`src/rtl/pipe_pkg.sv`:
```
// Shared types and helpers for the pipe_reg_hs elastic delay line.
// Consumers import pipe_pkg::* for the stage record and the count-width helper.
package pipe_pkg;

  localparam int DEFAULT_WIDTH = 8;

  // One pipeline slot: valid flag plus payload (default-width form).
  typedef struct packed {
    logic                     valid;
    logic [DEFAULT_WIDTH-1:0] data;
  } stage_rec_t;

  // Bits needed to hold an occupancy value in 0..depth.
  function automatic int cnt_width(input int depth);
    return $clog2(depth + 1);
  endfunction

endpackage

```
`src/rtl/pipe_stage.sv`:
```
// One slot of the handshake pipeline: a WIDTH-bit data register plus valid bit.
// Loads from its predecessor whenever it is empty or its successor can take its word.
module pipe_stage #(
  parameter int WIDTH = 8
) (
  input  logic             clk,
  input  logic             rst_n,
  input  logic             flush,
  input  logic             prev_valid,
  input  logic [WIDTH-1:0] prev_data,
  input  logic             next_ready,
  output logic             ready,
  output logic             valid,
  output logic [WIDTH-1:0] data
);

  logic             r_valid;
  logic [WIDTH-1:0] r_data;
  logic             w_ready;

  // An empty slot never blocks, which is what collapses bubbles.
  assign w_ready = ~r_valid | next_ready;

  // NOTE: state is updated with <= so every stage samples its neighbour's pre-edge value.
  always_ff @(posedge clk) begin
    if (!rst_n) begin
      r_valid <= 1'b0;
      // NOTE: data is cleared on reset too, so out_data reads 0 rather than X afterwards.
      r_data  <= '0;
    end else if (flush) begin
      r_valid <= 1'b0;
    end else if (w_ready) begin
      r_valid <= prev_valid;
      if (prev_valid) r_data <= prev_data;
    end
  end

  assign ready = w_ready;
  assign valid = r_valid;
  assign data  = r_data;

endmodule

```
`src/rtl/pipe_reg_hs.sv`:
```
// DEPTH-stage valid/ready pipeline register with bubble collapse, flush and occupancy count.
// Stage 0 is the input end; stage DEPTH-1 drives the output.
module pipe_reg_hs
  import pipe_pkg::*;
#(
  parameter  int WIDTH = 8,
  parameter  int DEPTH = 4,
  localparam int CNT_W = cnt_width(DEPTH)
) (
  input  logic             clk,
  input  logic             rst_n,
  input  logic             flush,
  input  logic             in_valid,
  input  logic [WIDTH-1:0] in_data,
  output logic             in_ready,
  output logic             out_valid,
  output logic [WIDTH-1:0] out_data,
  input  logic             out_ready,
  output logic [CNT_W-1:0] count
);

  logic             w_in_ready;
  logic             w_in_fire;
  logic             w_out_valid;
  logic             w_out_fire;
  logic [CNT_W-1:0] r_count;
  logic [CNT_W-1:0] w_count_nxt;

  // Each generate block owns its own ready/valid/data nets so the ready chain is
  // a plain series of distinct signals rather than one self-referencing vector.
  for (genvar g = 0; g < DEPTH; g++) begin : g_stage
    logic             w_ready;
    logic             w_valid;
    logic [WIDTH-1:0] w_data;
    logic             w_prev_valid;
    logic [WIDTH-1:0] w_prev_data;
    logic             w_next_ready;

    if (g == 0) begin : g_head
      assign w_prev_valid = w_in_fire;
      assign w_prev_data  = in_data;
    end else begin : g_body
      assign w_prev_valid = g_stage[g-1].w_valid;
      assign w_prev_data  = g_stage[g-1].w_data;
    end

    if (g == DEPTH - 1) begin : g_tail
      assign w_next_ready = out_ready;
    end else begin : g_link
      assign w_next_ready = g_stage[g+1].w_ready;
    end

    pipe_stage #(.WIDTH(WIDTH)) u_stage (
      .clk        (clk),
      .rst_n      (rst_n),
      .flush      (flush),
      .prev_valid (w_prev_valid),
      .prev_data  (w_prev_data),
      .next_ready (w_next_ready),
      .ready      (w_ready),
      .valid      (w_valid),
      .data       (w_data)
    );
  end

  assign w_in_ready  = rst_n & ~flush & g_stage[0].w_ready;
  assign w_in_fire   = in_valid & w_in_ready;
  assign w_out_valid = rst_n & ~flush & g_stage[DEPTH-1].w_valid;
  assign w_out_fire  = w_out_valid & out_ready;

  // NOTE: the default assignment first keeps this block purely combinational (no latch).
  always_comb begin
    w_count_nxt = r_count;
    case ({w_in_fire, w_out_fire})
      2'b10:   w_count_nxt = r_count + CNT_W'(1);
      2'b01:   w_count_nxt = r_count - CNT_W'(1);
      default: w_count_nxt = r_count;
    endcase
  end

  always_ff @(posedge clk) begin
    if (!rst_n)     r_count <= '0;
    else if (flush) r_count <= '0;
    else            r_count <= w_count_nxt;
  end

  assign in_ready  = w_in_ready;
  assign out_valid = w_out_valid;
  assign out_data  = g_stage[DEPTH-1].w_data;
  assign count     = r_count;

endmodule

```
`config.mk`:
```
export PLATFORM = ihp-sg13g2
export DESIGN_NAME = pipe_reg_hs
export DESIGN_NICKNAME = d
export VERILOG_FILES = /design/src/rtl/pipe_pkg.sv /design/src/rtl/pipe_stage.sv /design/src/rtl/pipe_reg_hs.sv
export SDC_FILE = /design/constraint.sdc
export NUM_CORES = 1
export LEC_CHECK = 0
export ABC_AREA = 1
export BUFFER_PORTS_ARGS = -buffer_cell sg13g2_buf_1
export CAP_MARGIN = 20
export CORE_ASPECT_RATIO = 1.2
export CORE_MARGIN = 24
export CORE_UTILIZATION = 35
export CTS_CLUSTER_DIAMETER = 80
export DETAILED_ROUTE_END_ITERATION = 10
export SYNTH_ARGS = -nofsm -noshare
export SYNTH_HDL_FRONTEND = slang
export SYNTH_HIERARCHICAL = 1
export SYNTH_SLANG_ARGS = --single-unit
export TNS_END_PERCENT = 50
```
`constraint.sdc`:
```
create_clock -name clk -period 2 [get_ports clk]
set_clock_uncertainty 0.2 [all_clocks]
set_input_delay 0.4 -clock clk [delete_from_list [all_inputs] [get_ports clk]]
set_output_delay 0.4 -clock clk [all_outputs]
set_load 0.01 [all_outputs]
```
==> impl_metrics.toml, run 1 <==
[critical_path]
reg2reg_depth = 15
r2r_end = "g_stage[0].u_stage/data[4]"
worstPathMaxFanout = 5
cp-start-kind = "input port"
required_ps = 1400
crit_type = "input port to output pin"
critical_path.cell_chain = "buf_1 -> inv_1 -> nand2_2 -> inv_1 -> nand2_2 -> inv_1 -> nand2_2 -> inv_1 -> nand2_2 -> and2_1 -> buf_1"
cp-end-kind = "output pin"
r2r_setup_slack_ps = 450
cpMaxStageDelayCell = "and2_1"
cp_data_arrival_time_ps = 1120
r2r-start = "g_stage[3].u_stage/valid"
critical-path-max-stage-delay_ps = 100

[layout]
regArea_mm2 = 0.00191
multi_input_area_mm2 = 0.00152
layout-drive-gt1-share_pct = 9.12
synthToLayoutAreaGrowth_pct = 16.2
fill_cells = 683
fin_nets = 354
diodes = 0

[sta]
setup_viol = 0
slew_violations = 0
rsz0062_at_grt = "false"
fmax_mhz = 582
post-route-min-period_ps = 1720
period_share_pct = 85.9
worstMarginPinSlew_ps = 241
fin_tns_setup_ps = 0
final-hold-violation-count = 0
drv_fanout = 0
max_slew_margin_pct = 90.4

[clocking]
postCtsSetupRepairBufs = 0
postCtsResizedCells = 0
cts_tree = "done"
h-tree-depth = 3
clk_pin_slew_worst_paths_ps = 40
cts_made_buffers = 9
cts.path.max_buffers = 2
hold_buffers = 0
ctsRootBufferMaster = "buf_4"
cts.sinks = 39
clk_latency_ps = 230

[routing]
wire_per_inst_um = 15.6
viasPerCell = 4.55
ant_nets = 0
drt_wl_total_um = 5320
vias = 1548
firstDrtPassIters = 4
drt_iter0_drc = 48
drc = 0

[synthesis]
yosys_warnings = 7
synth_top_cell_area_share_pct = 50.4
synth_area_per_cell_um2 = 14.3
synth_top_area_cell = "dfrbpq_1"
ys_seq_area_share_pct = 50.4
synth_area_mm2 = 0.00379
synthTopCellsByArea = "dfrbpq_1 (50%), nand2b_1 (8.6%), nand3_1 (8.1%)"
synthCells = 265
ys_ff_latch = 39
synth_cell_types = 21

[pwr]
peakVddDrop_v = 0.00187
finalPower_uw = 1470
p_leak_uw = 0.382
powerDensity_mw_per_mm2 = 334

[min_path]
min_path_type = "register to register"
min_path_cells = 2
min-delay-start = "g_stage[0].u_stage/valid"
holdPathEnd = "g_stage[1].u_stage/valid"

[place]
place_congestion = 0.478
dp.final_hpwl_um = 4190
io_buffers = 25

[floorplan]
die_width_um = 143
taps = 0
die_area_mm2 = 0.0232
core_mm2 = 0.0104
start_util_pct = 36.5
placementRows = 29
die_h_um = 162
io_pins = 26

[global_routing]
grt_max_degree = 9
grt_pass1_vias = 1607
grt_antenna_before_repair = 0
grt_usage_pct = 3.48
grt_pass1_wl_um = 9000
grt-ovfl-total = 0

[job]
cap_violations = 0

[run_status]
outcome = "finished clean"
[worst max-delay path by stage]
stage	from	end	slack, ps	cells past startpoint
3_3_place_gp	out_ready	g_stage[0].u_stage/data[4]	160	17
5_1_grt	out_ready	in_ready	150	11
4_1_cts	out_ready	in_ready	260	11
6_report	out_ready	in_ready	280	11
2_1_floorplan	out_ready	g_stage[0].u_stage/data[0]	6	19
3_5_place_dp	out_ready	g_stage[0].u_stage/data[4]	120	17
[cells in the final DEF, fill, tap and decap left out]
| cell type | synthesis | final |
|---|---|---|
| a21oi_1 | 7 | 7 |
| a21oi_2 | 1 | 1 |
| and2_1 | 1 | 1 |
| buf_1 | 4 | 39 |
| buf_4 | 0 | 9 |
| dfrbpq_1 | 39 | 39 |
| inv_1 | 40 | 41 |
| inv_2 | 1 | 1 |
| inv_4 | 4 | 4 |
| nand2_1 | 36 | 32 |
| nand2_2 | 6 | 10 |
| nand2b_1 | 36 | 36 |
| nand3_1 | 34 | 34 |
| nor2_1 | 1 | 1 |
| nor2_2 | 5 | 5 |
| nor2b_1 | 33 | 33 |
| nor2b_2 | 1 | 1 |
| o21ai_1 | 3 | 3 |
| tiehi | 5 | 39 |
| xnor2_1 | 3 | 3 |
| xor2_1 | 1 | 1 |
[registers in the layout (all words and copies together) (netlist names)]
register / count
count: 3
g_stage.u_stage/data: 32
g_stage.u_stage/valid: 4
[worst max-delay path, delay by kind of cell]
family / cells / cell delay, ps
AND/OR/NAND/NOR: 5 / 380
buffers and inverters: 6 / 340
[power by group]
group          internal, µW  switching (µW)
clock                   166             173
combinational          26.7            37.2
sequential             1070            3.26
total                  1260             213
[kinds of logic after synthesis]
logic type / synth area share [%]
XOR/XNOR: 1.53
buffers and inverters: 8.81
other: 0.958
AO/OA/AOI/OAI: 2.78
AND/OR/NAND/NOR: 35.5
flip-flops: 50.4
[per-stage QoR]
step / setup slack [ps] / hold slack [ps] / std cells / utilization (%) / area (µm²)
finish: 282 / 116 / 340 / 42.5 / 4400
global route: 154 / 137 / 340 / 42.5 / 4400
CTS: 257 / 123 / 340 / 42.5 / 4400
detailed placement: 118 / 111 / 330 / 41.2 / 4270
global placement: 163 / 106 / 330 / 41.2 / 4270
floorplan: 6.16 / 98.5 / 299 / - / 4110
[routing by layer]
layer	up-vias	wire, µm	track usage (%)
Metal5	-	0	0
Metal4	0	53	0
Metal3	12	2170	5.29
Metal2	600	3090	9.01
Metal1	936	-	-
[synth_stat cells]
library cell and number:
xnor2_1 3, a21oi_1 7, nand3_1 34, nand2_1 36
and2_1 1, inv_1 40, dfrbpq_1 39, nand2_2 6
inv_4 4, o21ai_1 3, tiehi 5, buf_2 4
a21oi_2 1, nor2b_2 1, xor2_1 1, nor2_2 5
inv_2 1, nor2b_1 33, nor2_1 1, buf_1 4
nand2b_1 36
[layout make-up]
cell class / instances / share of cell area, %
sequential: 39 / 43.4
multi-input combinational: 168 / 34.6
tie: 39 / 6.43
timing repair buffer: 39 / 6.43
inverter: 45 / 6.10
clock buffer: 9 / 2.97
clock inverter: 1 / 0.124
Power figures use the tool's default switching activity.
==> run 2, diff against run 1 <==
--- a/config.mk
+++ b/config.mk
@@ -13,6 +13,7 @@
 export CORE_UTILIZATION = 35
 export CTS_CLUSTER_DIAMETER = 80
 export DETAILED_ROUTE_END_ITERATION = 10
+export SETUP_SLACK_MARGIN = 0.4
 export SYNTH_ARGS = -nofsm -noshare
 export SYNTH_HDL_FRONTEND = slang
 export SYNTH_HIERARCHICAL = 1
==> run 2 against run 1 <==
  * Combinational power up 4.1%
  * Clock-buffer cell count unchanged
  * Sequential power about the same
  * Critical endpoint unchanged
  * Core utilization up 1.7 points
  * Critical path type unchanged
  * Global-route usage about the same
  * Non-clock buffer count up 16
  * Clock power about the same
  * Worst hold slack better by 8.4 ps
  * Wire length up 1.1%
  * Via count up 0.13%
  * Largest cell class unchanged
  * Fmax up 9.0%
  * First-iteration DRC count down 6.3%
==> impl_metrics.toml, run 2 (synthesized netlist as in run 1, its figures left out) <==
[clocking]
clk_pin_slew_worst_paths_ps = 40
ctsRootBufferMaster = "buf_4"
cts.path.max_buffers = 2
cts_tree = "done"
cts_made_buffers = 9
h-tree-depth = 3
cts.sinks = 39
clk_latency_ps = 220
hold_buffers = 0

[sta]
slew_violations = 0
rsz0062_at_grt = "true"
post-route-min-period_ps = 1580
max_slew_margin_pct = 90.2
worst_slack_ps = 424
fin_tns_setup_ps = 0
worstMarginPinSlew_ps = 246
setup_viol = 0
final-hold-violation-count = 0
period_share_pct = 78.8
drv_fanout = 0
fmax_mhz = 634

[global_routing]
grt_usage_pct = 3.51
grt_max_degree = 9
grt_pass1_wl_um = 9140
grt_pass1_vias = 1652
grt-ovfl-total = 0
grt_antenna_before_repair = 0

[routing]
ant_nets = 0
firstDrtPassIters = 4
metal3_wirelength_um = 2210
wl_metal2_um = 3160
wire_per_inst_um = 15.1
viasPerCell = 4.35
vias = 1550
wl_metal4_um = 2
drt_iter0_drc = 45
drc = 0
dr.max_layer_used = "Metal4"
drt_wl_total_um = 5380

[min_path]
min-delay-start = "g_stage[2].u_stage/valid"
min_path_type = "register to register"

[pwr]
clkPwrFrac_pct = 23.0
p_comb_share_pct = 4.5
p_leak_uw = 0.375
switching_share_pct = 14.5
switchingPower_uw = 214
p_int_uw = 1260
peakVddDrop_v = 0.00330
seq_power_share_pct = 72.5
powerDensity_mw_per_mm2 = 322

[layout]
regArea_mm2 = 0.00191
layout-drive-gt1-share_pct = 11.8
largest_reg_flops = 32
synthToLayoutAreaGrowth_pct = 20.8
final_cell_mix = "buf_1 (48), dfrbpq_1 (39), tiehi (39)"
multi_input_area_mm2 = 0.00152
diodes = 0
fin_nets = 370
mostFrequentLayoutCell = "buf_1"
fill_cells = 670

[place]
dp.final_hpwl_um = 4060
place_congestion = 0.466
place_ws_ps = 59.5
io_buffers = 25

[critical_path]
critical-path-top-delay-family = "simple AND/OR/NAND/NOR gates"
cp_data_arrival_time_ps = 980
required_ps = 1400
reg2reg_depth = 15
r2r-start = "g_stage[3].u_stage/valid"
worstSetupStartpoint = "out_ready"
cp-start-kind = "input port"
r2r_end = "g_stage[1].u_stage/data[6]"
crit_type = "input port to output pin"
cp-end-kind = "output pin"
r2r_setup_slack_ps = 570
cp.depth = 11
critical-path-max-stage-delay_ps = 80
cpMaxStageDelayCell = "and2_1"
critical_path.cell_chain = "buf_4 -> inv_8 -> nand2_2 -> inv_4 -> nand2_2 -> inv_4 -> nand2_2 -> inv_4 -> nand2_2 -> and2_1 -> buf_2"
crit_buf_inv = 6
endpoint = "in_ready"
path_common_cell = "nand2_2"
worstPathMaxFanout = 3

[floorplan]
taps = 0
die_width_um = 143
core_mm2 = 0.0104
die_area_mm2 = 0.0232
start_util_pct = 36.5
die_h_um = 162
placementRows = 29
io_pins = 26

[run_status]
outcome = "finished clean"

[job]
cap_violations = 0
run 2: worst min-delay path: stages, from the launching register on:
cell and delay [ps]:
dfrbpq_1 200, inv_4 30, a21oi_1 60
run 2: power by group through the flow:
stage,clock [µW],sequential (µW),combinational [µW]
4_1_cts,356,1070,65.6
5_1_grt,386,1070,77.0
3_5_place_dp,0,1080,64.2
3_3_place_gp,0,1080,63.8
6_report,339,1070,66.5
2_1_floorplan,0,1080,46.7
run 2: metal layers:
layer   GRT usage [%]  vias to the layer above
Metal2           8.85                      580
Metal4              0                        0
Metal3           5.54                        2
Metal5              0                        -
Metal1              -                      968
run 2: cell type report:
cell class	count	share of cell area [%]
repair buffers	55	9.35
flip-flops and latches	39	41.7
clock inverters	1	0.119
multi-input cells	168	33.3
clock buffers	9	2.85
tie cells	39	6.18
inverters	45	6.50
run 2: stage by stage:
stage / utilization (%) / std cells / area (µm²) / hold slack (ps) / total power [µW]
finish: 44.2 / 356 / 4580 / 124 / 1470
global route: 44.2 / 356 / 4580 / 148 / 1530
CTS: 43.8 / 354 / 4540 / 124 / 1490
detailed placement: 41.4 / 330 / 4300 / 111 / 1150
global placement: 41.4 / 330 / 4300 / 105 / 1140
floorplan: - / 299 / 4140 / 98.5 / 1130
run 2: how the worst min path moves through the flow:
stage                               endpoint  slack (ps)  cells past startpoint
floorplan           g_stage[1].u_stage/valid         100                      2
global placement    g_stage[1].u_stage/valid         110                      2
detailed placement  g_stage[2].u_stage/valid         110                      2
CTS                 g_stage[1].u_stage/valid         120                      2
global route        g_stage[3].u_stage/valid         150                      2
finish              g_stage[3].u_stage/valid         120                      2
run 2: repair_timing:
action                     in CTS  in global routing
setup buffers                  14                  2
gates resized for setup         3                  5
setup endpoints to repair      10                 25
pin swaps                       0                  2
==> run 3, diff against run 2 <==
--- a/config.mk
+++ b/config.mk
@@ -5,7 +5,7 @@
 export SDC_FILE = /design/constraint.sdc
 export NUM_CORES = 1
 export LEC_CHECK = 0
-export ABC_AREA = 1
+export ABC_AREA = 0
 export BUFFER_PORTS_ARGS = -buffer_cell sg13g2_buf_1
 export CAP_MARGIN = 20
 export CORE_ASPECT_RATIO = 1.2
==> constraint.sdc (replaced) <==
create_clock -name clk -period 1.5 [get_ports clk]
set_clock_uncertainty 0.2 [all_clocks]
set_input_delay 0.3 -clock clk [delete_from_list [all_inputs] [get_ports clk]]
set_output_delay 0.3 -clock clk [all_outputs]
set_load 0.01 [all_outputs]
==> run 3 against run 2 <==
  * The flow now finishes with violations (setup timing)
  * Global-route usage shrank 0.13 points
  * Total power rose by 32%
  * Worst hold slack got worse by 27 ps
  * Cell count fell by 19%
  * Setup slack worse by 450 ps
  * Area after synthesis is 2.2% lower
  * Sequential power is 33% higher
  * Die area shrank 1.5%
  * Non-clock buffer count rose by 4
  * Flip-flop and latch count did not move
  * Critical path depth decreased by 4
  * Critical endpoint unchanged
  * Largest power group unchanged
==> impl_metrics.toml, run 3 <==
[critical_path]
r2r-start = "g_stage[3].u_stage/valid"
cp_data_arrival_time_ps = 1030
critical-path-top-delay-family = "simple AND/OR/NAND/NOR gates"
worstSetupStartpoint = "g_stage[3].u_stage/valid"
worstPathMaxFanout = 2
cpMaxStageDelayCell = "dfrbpq_2"
crit_type = "register to output pin"
cp-start-kind = "register"
cp-end-kind = "output pin"
critical-path-max-stage-delay_ps = 190
required_ps = 1000
crit_buf_inv = 2
critical_path.cell_chain = "nand2b_2 -> nand2b_2 -> nand2b_2 -> nand2b_2 -> buf_2 -> and2_1 -> buf_2"
path_common_cell = "nand2b_2"

[synthesis]
synthFlopType = "dfrbpq_1"
synth_top_area_cell = "dfrbpq_1"
yosysMostFrequentCell = "and2_1"
synth_common_cells = "and2_1 (72), dfrbpq_1 (39), mux2_1 (32)"
synthCells = 195
yosys_warnings = 7
synth_top_cell_area_share_pct = 51.5
synth_area_per_cell_um2 = 19.0
synth_cell_types = 21
ys_seq_area_share_pct = 51.5
synthTopCellsByArea = "dfrbpq_1 (52%), and2_1 (18%), mux2_1 (16%)"
synth_area_mm2 = 0.00371
ys_ff_latch = 39

[clocking]
hold_buffers = 0
cts.sinks = 39
ctsRootBufferMaster = "buf_4"
h-tree-depth = 3
clk_latency_ps = 230
clk_pin_slew_worst_paths_ps = 40
cts_tree = "done"
cts.path.max_buffers = 2
cts_made_buffers = 9

[global_routing]
grt_usage_pct = 3.38
grt_pass1_wl_um = 8370
grt_pass1_vias = 1438
grt_antenna_before_repair = 0
grt-ovfl-total = 0
grt_max_degree = 9

[layout]
largest_reg_flops = 32
fin_nets = 303
regArea_mm2 = 0.00191
fill_cells = 631
synthToLayoutAreaGrowth_pct = 21.8
mostFrequentLayoutCell = "and2_1"
instances_no_fill = 289
layout-drive-gt1-share_pct = 12.5
diodes = 0
final_cell_mix = "and2_1 (69), buf_1 (47), tiehi (39)"
design_area_mm2 = 0.00451
multi_input_area_mm2 = 0.00161

[sta]
max_slew_margin_pct = 92.8
hold-worst-slack_ps = 97.2
worst_slack_ps = -28.6
fin_tns_setup_ps = -88.2
drv_fanout = 0
final-hold-violation-count = 0
worstMarginPinSlew_ps = 180
post-route-min-period_ps = 1530
fmax_mhz = 654
rsz0062_at_grt = "true"
setup_viol = 9
period_share_pct = 102
slew_violations = 0

[min_path]
min-delay-start = "flush"
min_path_type = "input port to register"

[run_status]
violations = "setup timing"
outcome = "finished with violations"

[pwr]
peakVddDrop_v = 0.00296
p_int_uw = 1680
p_comb_share_pct = 4.7
powerDensity_mw_per_mm2 = 432
clkPwrFrac_pct = 22.7
p_leak_uw = 0.378
finalPower_uw = 1950
seq_power_share_pct = 72.6
switchingPower_uw = 270
switching_share_pct = 13.8

[floorplan]
placementRows = 29
die_width_um = 142
core_mm2 = 0.0103
die_h_um = 161
die_area_mm2 = 0.0228
start_util_pct = 36.1
taps = 0
io_pins = 26

[place]
place_congestion = 0.493
dp_cells = 268
dp.final_hpwl_um = 3930
io_buffers = 25
dpl_cell_area_mm2 = 0.00419

[routing]
drt_iter0_drc = 71
drt_wl_total_um = 5150
ant_nets = 0
drc = 0
wire_per_inst_um = 17.8
vias = 1339
viasPerCell = 4.63
firstDrtPassIters = 3

[job]
cap_violations = 0
## run 3: cell count changes after synthesis, moves of 29 or more
cell / change
and2_1: +71
inv_1: -36
mux2_1: +32
nand2_1: -35
nand3_1: -33
nor2b_1: -29
## run 3: worst min-delay path: stages
cell and delay, ps:
buf_2 80, nand2b_1 80, a21oi_1 30
## run 3: timing repair
item	CTS	global route
setup buffers	5	6
resized for setup	16	7
setup endpoints to repair	37	40
pin swaps	4	4
## run 3: routing by layer
metal / wire length [µm] / up-vias / share of wire (%) / track usage [%]
Metal2: 3050 / 526 / 59 / 9.02
Metal3: 2090 / 2 / 41 / 4.92
Metal5: 0 / - / 0 / 0
Metal1: - / 811 / - / -
Metal4: 4 / 0 / 0.078 / 0
## run 3: final cells by class
class                      instances  share of cell area [%]
clock inverter                     1                   0.121
tie                               39                    6.27
sequential                        39                    42.4
multi-input combinational        138                    35.7
inverter                           4                   0.523
clock buffer                       9                    2.89
timing repair buffer              59                    12.1
## run 3: power by group through the flow
stage          logic (µW)  registers (µW)  clock network [µW]
6_report             92.4            1420                 442
2_1_floorplan        49.1            1430                   0
5_1_grt               104            1410                 507
4_1_cts              90.1            1420                 464
3_5_place_dp         77.9            1430                   0
3_3_place_gp         76.8            1430                   0
## run 3: per-stage QoR
| step | setup WS, ps | util, % |
|---|---|---|
| 2_1_floorplan | -149 | - |
| 3_3_place_gp | -156 | 40.8 |
| 3_5_place_dp | -162 | 40.8 |
| 4_1_cts | -31.6 | 43.4 |
| 5_1_grt | -108 | 44.0 |
| 6_report | -28.6 | 44.0 |
## run 3: worst paths after layout
path	cells after the start	slack [ps]	end
max	7	-30	in_ready
min	3	100	g_stage[3].u_stage/valid
max reg2reg	11	-10	g_stage[0].u_stage/data[3]
min reg2reg	2	110	g_stage[1].u_stage/valid
## run 3: cells by family (layout without fill, tap and decap cells)
logic type                count (synthesis)  count (layout)  synth area share (%)
AOI/OAI and AO/OA                         6               6                  1.47
xor gates and xnor gates                  2               2                 0.783
buffers and inverters                    13              73                  4.55
DFF                                      39              39                  51.5
muxes                                    32              32                  15.7
other                                     5              39                 0.979
and+or+nand+nor                          98              98                  25.0
